===== src/rtl/wptr_full_status.sv =====
// Write-domain pointer/status block for an async FIFO: binary + Gray write pointer,
// registered full, fill level and almost-full. Optional sticky overflow via WPTR_FULL_OVF_EN.
module wptr_full_status #(
    parameter int ADDR_W = 4
) (
    input  logic              i_clk,
    input  logic              i_rst_n,
    input  logic              i_inc,
    input  logic [ADDR_W:0]   i_rPtr,
    input  logic [ADDR_W:0]   i_afTh,
    input  logic              i_ovfClr,
    output logic [ADDR_W:0]   o_wPtr,
    output logic [ADDR_W-1:0] o_wAddr,
    output logic              o_wrEn,
    output logic              o_full,
    output logic              o_almostFull,
    output logic [ADDR_W:0]   o_level,
    output logic              o_overflow
);

    logic [ADDR_W:0] wbin_q, wbin_d;
    logic [ADDR_W:0] wgray_q, wgray_d;
    logic [ADDR_W:0] level_q, level_d;
    logic [ADDR_W:0] rbin;
    logic            full_q, full_d;
    logic            af_q, af_d;

    assign o_wrEn  = i_inc && !full_q;
    assign wbin_d  = wbin_q + {{ADDR_W{1'b0}}, o_wrEn};
    assign wgray_d = (wbin_d >> 1) ^ wbin_d;

    // Gray-to-binary: each binary bit is the XOR of all Gray bits at and above it
    generate
        for (genvar gi = 0; gi <= ADDR_W; gi++) begin : g_rbin
            assign rbin[gi] = ^i_rPtr[ADDR_W:gi];
        end
    endgenerate

    assign level_d = wbin_d - rbin;
    assign full_d  = (wgray_d == {~i_rPtr[ADDR_W:ADDR_W-1], i_rPtr[ADDR_W-2:0]});
    assign af_d    = (level_d >= i_afTh);

    always_ff @(posedge i_clk or negedge i_rst_n) begin
        if (!i_rst_n) begin
            wbin_q  <= '0;
            wgray_q <= '0;
            level_q <= '0;
            full_q  <= 1'b0;
            af_q    <= 1'b0;
        end else begin
            wbin_q  <= wbin_d;
            wgray_q <= wgray_d;
            level_q <= level_d;
            full_q  <= full_d;
            af_q    <= af_d;
        end
    end

`ifdef WPTR_FULL_OVF_EN
    logic ovf_q, ovf_d;

    // Set has priority over clear so a drop in the clearing cycle is not lost
    always_comb begin
        ovf_d = ovf_q;
        if (i_ovfClr)
            ovf_d = 1'b0;
        if (i_inc && full_q)
            ovf_d = 1'b1;
    end

    always_ff @(posedge i_clk or negedge i_rst_n) begin
        if (!i_rst_n)
            ovf_q <= 1'b0;
        else
            ovf_q <= ovf_d;
    end

    assign o_overflow = ovf_q;
`else
    logic unused_ovf_clr;
    assign unused_ovf_clr = i_ovfClr;
    assign o_overflow     = 1'b0;
`endif

    assign o_wAddr      = wbin_q[ADDR_W-1:0];
    assign o_wPtr       = wgray_q;
    assign o_level      = level_q;
    assign o_full       = full_q;
    assign o_almostFull = af_q;

endmodule


===== config.mk =====
export PLATFORM = asap7
export DESIGN_NAME = wptr_full_status
export DESIGN_NICKNAME = d
export VERILOG_FILES = /design/src/rtl/wptr_full_status.sv
export SDC_FILE = /design/constraint.sdc
export NUM_CORES = 1
export LEC_CHECK = 0
export ABC_AREA = 1
export BUFFER_PORTS_ARGS = -buffer_cell BUFx4_ASAP7_75t_R
export CORE_ASPECT_RATIO = 0.8
export CORE_MARGIN = 1
export CORE_UTILIZATION = 30
export CORNER = BC
export CTS_CLUSTER_SIZE = 10
export DETAILED_ROUTE_END_ITERATION = 7
export PLACE_DENSITY = 0.59
export SLEW_MARGIN = 20
export SYNTH_ARGS = -nofsm -noshare
export SYNTH_HDL_FRONTEND = slang
export SYNTH_SLANG_ARGS = --single-unit

===== constraint.sdc =====
# times in ps, capacitances in fF
create_clock -name i_clk -period 420 [get_ports i_clk]
set_clock_uncertainty 5 [all_clocks]
set_input_delay 42 -clock i_clk [delete_from_list [all_inputs] [get_ports i_clk]]
set_output_delay 42 -clock i_clk [all_outputs]
set_load 3 [all_outputs]

==> results of run 1 <==
final timing paths:
path / cells past startpoint / slack (ps) / endpoint
hold / removal: 1 / 5 / o_almostFull
setup reg to reg: 10 / 119 / o_almostFull
hold reg to reg: 2 / 57 / wbin_q[4]
min in group i_clk: 4 / 24 / o_almostFull
setup / recovery: 10 / 119 / o_almostFull
max in group asynchronous: 1 / 394 / wbin_q[2]
cell usage in the layout, fill, tap and decap left out, types with 2 or more instances in the layout:
cell / count
NAND2x1_ASAP7_75t_R: 5
DFFASRHQNx1_ASAP7_75t_R: 16
TIEHIx1_ASAP7_75t_R: 16
OAI21x1_ASAP7_75t_R: 8
AOI21x1_ASAP7_75t_R: 6
BUFx2_ASAP7_75t_R: 3
XOR2x1_ASAP7_75t_R: 2
FAx1_ASAP7_75t_R: 2
NAND3x1_ASAP7_75t_R: 2
NOR2x1_ASAP7_75t_R: 9
NOR2x2_ASAP7_75t_R: 3
BUFx4_ASAP7_75t_R: 29
XNOR2x2_ASAP7_75t_R: 2
INVx1_ASAP7_75t_R: 33
XOR2x2_ASAP7_75t_R: 13
AND2x2_ASAP7_75t_R: 7
critical path, cell delays in order, from the launching register on:
cell	delay, ps
DFFASRHQNx1_ASAP7_75t_R	52
NAND2x2_ASAP7_75t_R	17
NOR2x2_ASAP7_75t_R	18
XOR2x2_ASAP7_75t_R	31
FAx1_ASAP7_75t_R	33
INVx1_ASAP7_75t_R	19
FAx1_ASAP7_75t_R	56
AND2x2_ASAP7_75t_R	29
AOI21x1_ASAP7_75t_R	11
OAI21x1_ASAP7_75t_R	11
NOR2x2_ASAP7_75t_R	7
through the flow:
stage | std cells | hold WS, ps | setup slack [ps] | utilization | area (um2)
CTS | 213 | 4.47 | 115 | 0.404 | 21.3
floorplan | 134 | 20.1 | 118 | - | 16.8
finish | 213 | 4.53 | 119 | 0.404 | 21.3
global placement | 209 | 46.4 | 92.2 | 0.396 | 20.9
detailed placement | 209 | 46.4 | 86.5 | 0.396 | 20.9
global route | 213 | 3.86 | 107 | 0.404 | 21.3
kinds of logic (layout without fill, tap and decap cells):
logic type      count (synthesis)  in the layout
other cells                     2             17
xor+xnor                       17             17
flops                          16             16
compound gates                 16             16
simple gates                   30             30
buf+inv                        36             67
fa+ha+maj                       2              2
sequential cells by signal, summed over array words and instances (netlist names):
name,flops
o_almostFull,1
wbin_q,5
o_level,5
o_wPtr,4
o_full,1
report_power, final:
group	internal, uW	switching, uW
Combinational	180	195
Sequential	107	15.5
Clock	20.4	18.9
cell type report:
type | instances | area (um2) | area share
timing repair buffer | 29 | 2.96 | 0.139
sequential | 16 | 6.07 | 0.284
clock buffer | 4 | 0.394 | 0.0185
multi-input combinational | 65 | 8.27 | 0.388
inverter | 34 | 1.50 | 0.0704
tap | 48 | 1.40 | 0.0656
tie | 17 | 0.744 | 0.0349
metal layers:
layer	vias to the layer above	routed length, um
M6	0	0
M2	511	92
M1	410	-
M3	40	121
M7	-	0
M5	0	21
M4	22	22
==> qor.yml, run 1 <==
fin_crit_ps: 301
share_of_synthesized_cell_area_in_and_or_nand_and_nor_gates: 0.201
design.portCount: 32
hold_buffers: 0
grtUsagem4: 0.0172
vias_per_cell: 4.62
m2_routing_resource_usage_after_global_routing: 0.0845
yosys.cell_count.top_type: "INVx1_ASAP7_75t_R"
synth.top_cell.area_share: 0.376
dr.pass1.iters: 3
netlist-cell-type-count: 24
synthXorXnorAreaFrac: 0.171
slew_violations: 0
cts.reportedPaths.clkPinSlew_ps: 22
run_status: "completed"
adder_cell_area_share_of_the_yosys_netlist: 0.0253
syn_inst: 119
buffer_ports.inserted: 29
synth.top_cells.by_count: "INVx1_ASAP7_75t_R (33), DFFASRHQNx1_ASAP7_75t_R (16), XOR2x2_ASAP7_75t_R (13)"
coreArea_um2: 52.8
critPathMaxFanout: 6
grt_pass1_wl_um: 469
timing.rr.start: "o_full"
antenna-diode-count: 0
timing_worst_setup_path_type: "reg2reg"
initial_utilization: 0.305
category_of_the_worst_setup_path_capture_point: "flip-flop"
critical_path_arrival_ps: 316
global_route.peak_usage_layer: "M2"
wl_per_cell_um: 1.21
clock_sink_count: 16
worst_ir_drop_vdd_v: 0.00329
grt_max_degree: 17
use_m3: 0.0798
postCtsSetupBuffers: 0
number_of_global_route_vias_before_repair: 1049
synth.yosys.warnings: 1
ctsLongestPathBuffers: 2
synth_compound_gate_area_share: 0.116
post_synth.cell_area_avg_um2: 0.136
globalRouteOverflowTotal: 0
finalNetCount: 182
p_leak_uw: 0.0113
final-setup-viol-count: 0
post-dp-hpwl_um: 229
drt_iter0_drc: 10
track_usage: 0.0420
cts-buffers-inserted: 3
netlist_top_cells_area: "DFFASRHQNx1_ASAP7_75t_R (38%), XOR2x2_ASAP7_75t_R (13%), INVx1_ASAP7_75t_R (8.9%)"
num-fill-cells: 266
die_area_um2: 87.3
f_max_ghz: 3.33
ffs_latches_synth: 16
gp_routability_congestion: 0.485
combinational_family_with_the_most_area_after_synthesis: "simple AND/OR/NAND/NOR gates"
detail-route-antenna-nets: 0
tightest_slew_ps: 61.1
worstHoldPathType: "in2async"
rows: 24
fraction_of_layout_instances_using_a_drive_strength_above_1: 0.370
setup-tns-final_ps: 0
synth_top_cell_by_area: "DFFASRHQNx1_ASAP7_75t_R"
synth_sequential_area_ratio: 0.376
worst_setup_path_startpoint: "o_full"
fin_crit_sh: 0.716
wirelength_um: 258
finalHoldViolCount: 0
num_vias: 983
yosys_most_used_dff: "DFFASRHQNx1_ASAP7_75t_R"
tritoncts_clock_tree: "built"
dieWidth_um: 10.2
worst_setup_path_start_kind: "flip-flop"
post_cts_resize_count: 0
cts-htree-levels: 1
headroom_to_the_max_slew_limit: 0.809
syn_to_final_growth_pct: 32.2
syn_area_um2: 16.1
powerDensity_nw_per_um2: 25100
finalPower_uw: 536
max_cap_violations: 0
root_buffer: "BUFx2_ASAP7_75t_R"
remaining_drc_errors: 0
critical_path_required_ps: 436
clk-insertion-delay-late_ps: 33
postSynth.asyncResetShare: 1.00
grt_setup_unrepaired: "no"
dieHeight_um: 8.56
(Power assumes the default switching activity.)
==> run 2, diff against run 1 <==
--- a/config.mk
+++ b/config.mk
@@ -5,7 +5,7 @@
 export SDC_FILE = /design/constraint.sdc
 export NUM_CORES = 1
 export LEC_CHECK = 0
-export ABC_AREA = 1
+export ABC_AREA = 0
 export BUFFER_PORTS_ARGS = -buffer_cell BUFx4_ASAP7_75t_R
 export CORE_ASPECT_RATIO = 0.8
 export CORE_MARGIN = 1
==> constraint.sdc (replaced) <==
# times in ps, capacitances in fF
create_clock -name i_clk -period 300 [get_ports i_clk]
set_clock_uncertainty 5 [all_clocks]
set_input_delay 30 -clock i_clk [delete_from_list [all_inputs] [get_ports i_clk]]
set_output_delay 30 -clock i_clk [all_outputs]
set_load 3 [all_outputs]
==> run 2 against run 1 <==
  * Hold slack better by 0.14 ps
  * Via count is 2.1% higher
  * Clock-buffer cell count stayed put
  * First-iteration DRC count grew to 3.5 times the previous value
  * Wire length is 6.2% higher
  * Clock power is 39% higher
  * Worst setup slack worse by 110 ps
  * Non-clock buffer count is 19 higher
  * Sequential power is 47% higher
  * Synthesized area is 8.8% lower
  * Critical endpoint unchanged
==> qor.yml, run 2 <==
design.portCount: 32  # unchanged
crit_path_cell_trace: "NAND2x2, INVx4, XNOR2x2, OR2x2, FAx1, INVx1, FAx1, XOR2x2, XNOR2x1, OA222x2, AO21x1, MAJx2"
preCtsSetupSlack_ps: -15.3  # -102 ps
wirelength_um: 274  # +6.2%
m4WireLength_um: 15  # -32%
tritoncts_clock_tree: "built"
synth.top_cell.area_share: 0.412  # +0.0361
cts-htree-levels: 1  # unchanged
buffer_ports.inserted: 29  # unchanged
detail-route-antenna-nets: 0  # unchanged
post-dp-hpwl_um: 231  # +0.70%
timing.rr.start: "o_full"
cell_occurring_most_often_along_the_worst_timing_path: "FAx1_ASAP7_75t_R"
max_cap_violations: 0  # unchanged
headroom_to_the_max_slew_limit: 0.846  # +0.0370
remaining_drc_errors: 0  # unchanged
synth_sequential_area_ratio: 0.412  # +0.0361
finalNetCount: 181  # -0.55%
root_buffer: "BUFx2_ASAP7_75t_R"
rows: 22  # -8.3%
dieHeight_um: 8.27  # -3.4%
worst_setup_path_start_kind: "flip-flop"
coreArea_um2: 46.2  # -13%
num_vias: 1004  # +2.1%
powerDensity_nw_per_um2: 36100  # +44%
cts.reportedPaths.clkPinSlew_ps: 21  # about the same
post_synth.cell_area_avg_um2: 0.149  # +9.7%
syn_to_final_growth_pct: 45.7
worstHoldPathType: "in2async"
globalRouteOverflowTotal: 0  # unchanged
tightest_slew_ps: 49.3  # -11.8 ps
f_max_ghz: 3.40  # +2.3%
layout.cells.most_common: "BUFx4_ASAP7_75t_R"
critical_path_required_ps: 315  # -120 ps
slew_violations: 0  # unchanged
clk-insertion-delay-late_ps: 33  # about the same
grt_max_degree: 17  # unchanged
timing.reg2reg.setup_slack_ps: 6  # -113 ps
post-route-worst-setup-slack_ps: 6.04  # -113 ps
fraction_of_layout_instances_using_a_drive_strength_above_1: 0.518  # +0.149
number_of_global_route_vias_before_repair: 945  # -9.9%
synth.top_cells.by_count: "INVx1_ASAP7_75t_R (25), DFFASRHQNx1_ASAP7_75t_R (16), XNOR2x2_ASAP7_75t_R (13)"
antenna-diode-count: 0  # unchanged
synth_top_cell_by_area: "DFFASRHQNx1_ASAP7_75t_R"
cp_slowest_stage_delay_ps: 51  # -5 ps
p_leak_uw: 0.0121  # +6.3%
grt_pass1_wl_um: 436  # -7.0%
yosys.cell_count.top_type: "INVx1_ASAP7_75t_R"
category_of_the_worst_setup_path_capture_point: "flip-flop"
m2Wirelength_um: 111  # +21%
critical_path_arrival_ps: 309  # -7 ps
ctsLongestPathBuffers: 2  # unchanged
finalHoldViolCount: 0  # unchanged
grt_setup_unrepaired: "yes"
netlist-cell-type-count: 33  # +38%
fin_crit_ps: 294  # -6.71 ps
clock_sink_count: 16  # unchanged
setup-tns-final_ps: 0  # unchanged
synth.yosys.warnings: 1  # unchanged
critPathMaxFanout: 4  # -2
die_area_um2: 81.3  # -6.9%
dr.pass1.iters: 2  # -1
final-setup-viol-count: 0  # unchanged
netlist_top_cells_area: "DFFASRHQNx1_ASAP7_75t_R (41%), XNOR2x2_ASAP7_75t_R (14%), INVx1_ASAP7_75t_R (7.4%)"
run_status: "completed"
yosys_most_used_dff: "DFFASRHQNx1_ASAP7_75t_R"
dieWidth_um: 9.83  # -3.6%
track_usage: 0.0438  # +0.00179
cts-buffers-inserted: 3  # unchanged
most-common-layout-cells: "BUFx4_ASAP7_75t_R (29), INVx1_ASAP7_75t_R (24), BUFx3_ASAP7_75t_R (18)"
ffs_latches_synth: 16  # unchanged
cp_slowest_cell: "DFFASRHQNx1_ASAP7_75t_R"
vias_per_cell: 4.83  # +4.6%
drt_iter0_drc: 35  # +25
initial_utilization: 0.319  # +0.0134
timing_worst_setup_path_type: "reg2reg"
wl_per_cell_um: 1.32  # +8.8%
gp_routability_congestion: 0.511  # +5.4%
fin_crit_sh: 0.980  # +0.264
syn_inst: 99  # -17%
m3_wirelength_um: 124  # +2.5%
postSynth.asyncResetShare: 1.00  # unchanged
worst_ir_drop_vdd_v: 0.00876  # +170%
syn_area_um2: 14.7  # -8.8%
worst_setup_path_startpoint: "o_full"
-- run 2: path summary, 6_finish.rpt --
path	to	depth (start not counted)
max	o_almostFull	12
min	o_level[0]	2
max reg2reg	o_almostFull	12
min reg2reg	wbin_q[4]	1
max in group asynchronous	o_wPtr[0]	2
min in group i_clk	o_almostFull	3
-- run 2: cell type report --
cell class | instances | area, um2
Clock buffer | 4 | 0.394
Fill cell | 243 | 24.7
Inverter | 28 | 1.33
Multi-Input combinational cell | 51 | 7.04
Sequential cell | 16 | 6.07
Tap cell | 44 | 1.28
Tie cell | 17 | 0.744
Timing Repair Buffer | 48 | 4.61
-- run 2: stage by stage --
stage	hold slack (ps)	cells	area [um2]	utilization	total power (uW)
4_1_cts	3.60	203	21.0	0.455	773
5_1_grt	3.11	208	21.5	0.465	804
6_report	4.67	208	21.5	0.465	776
2_1_floorplan	8.10	114	15.4	-	580
3_5_place_dp	34.6	197	20.5	0.443	715
3_3_place_gp	34.6	197	20.5	0.443	710
-- run 2: cells by family (layout without fill, tap and decap cells) --
| family | count (synthesis) | in the layout | synth area share |
|---|---|---|---|
| compound gates | 14 | 14 | 0.116 |
| xor+xnor | 21 | 21 | 0.234 |
| fa+ha+maj | 3 | 3 | 0.0366 |
| buf+inv | 30 | 80 | 0.104 |
| flops | 16 | 16 | 0.412 |
| other cells | 2 | 17 | 0.00594 |
| simple gates | 13 | 13 | 0.0921 |
-- run 2: layer usage --
| layer | GRT usage | share of wire |
|---|---|---|
| M7 | 0 | 0 |
| M6 | 0 | 0 |
| M5 | 0.0304 | 0.084 |
| M4 | 0.0114 | 0.055 |
| M3 | 0.0764 | 0.45 |
| M2 | 0.0987 | 0.41 |
-- run 2: what timing repair did --
| item | in CTS | in global routing |
|---|---|---|
| endpoints found under the hold margin | 16 | 0 |
| hold buffers | 1 | 0 |
| pin swaps | 1 | 8 |
| setup endpoints to repair | 1 | 1 |
| setup buffers | 1 | 5 |
| resized for setup | 0 | 1 |
-- run 2: power breakdown --
part	internal [uW]	total (uW)	switching, uW
Sequential	151	179	28.2
Combinational	309	542	233
Clock	28.5	54.8	26.3
-- run 2: critical path, delay by kind of cell, from the launching register on --
family | cells | cell delay (ps)
compound gates | 2 | 37
xor+xnor | 3 | 74
fa+ha+maj | 3 | 56
buf+inv | 2 | 24
flops | 1 | 51
simple gates | 2 | 33
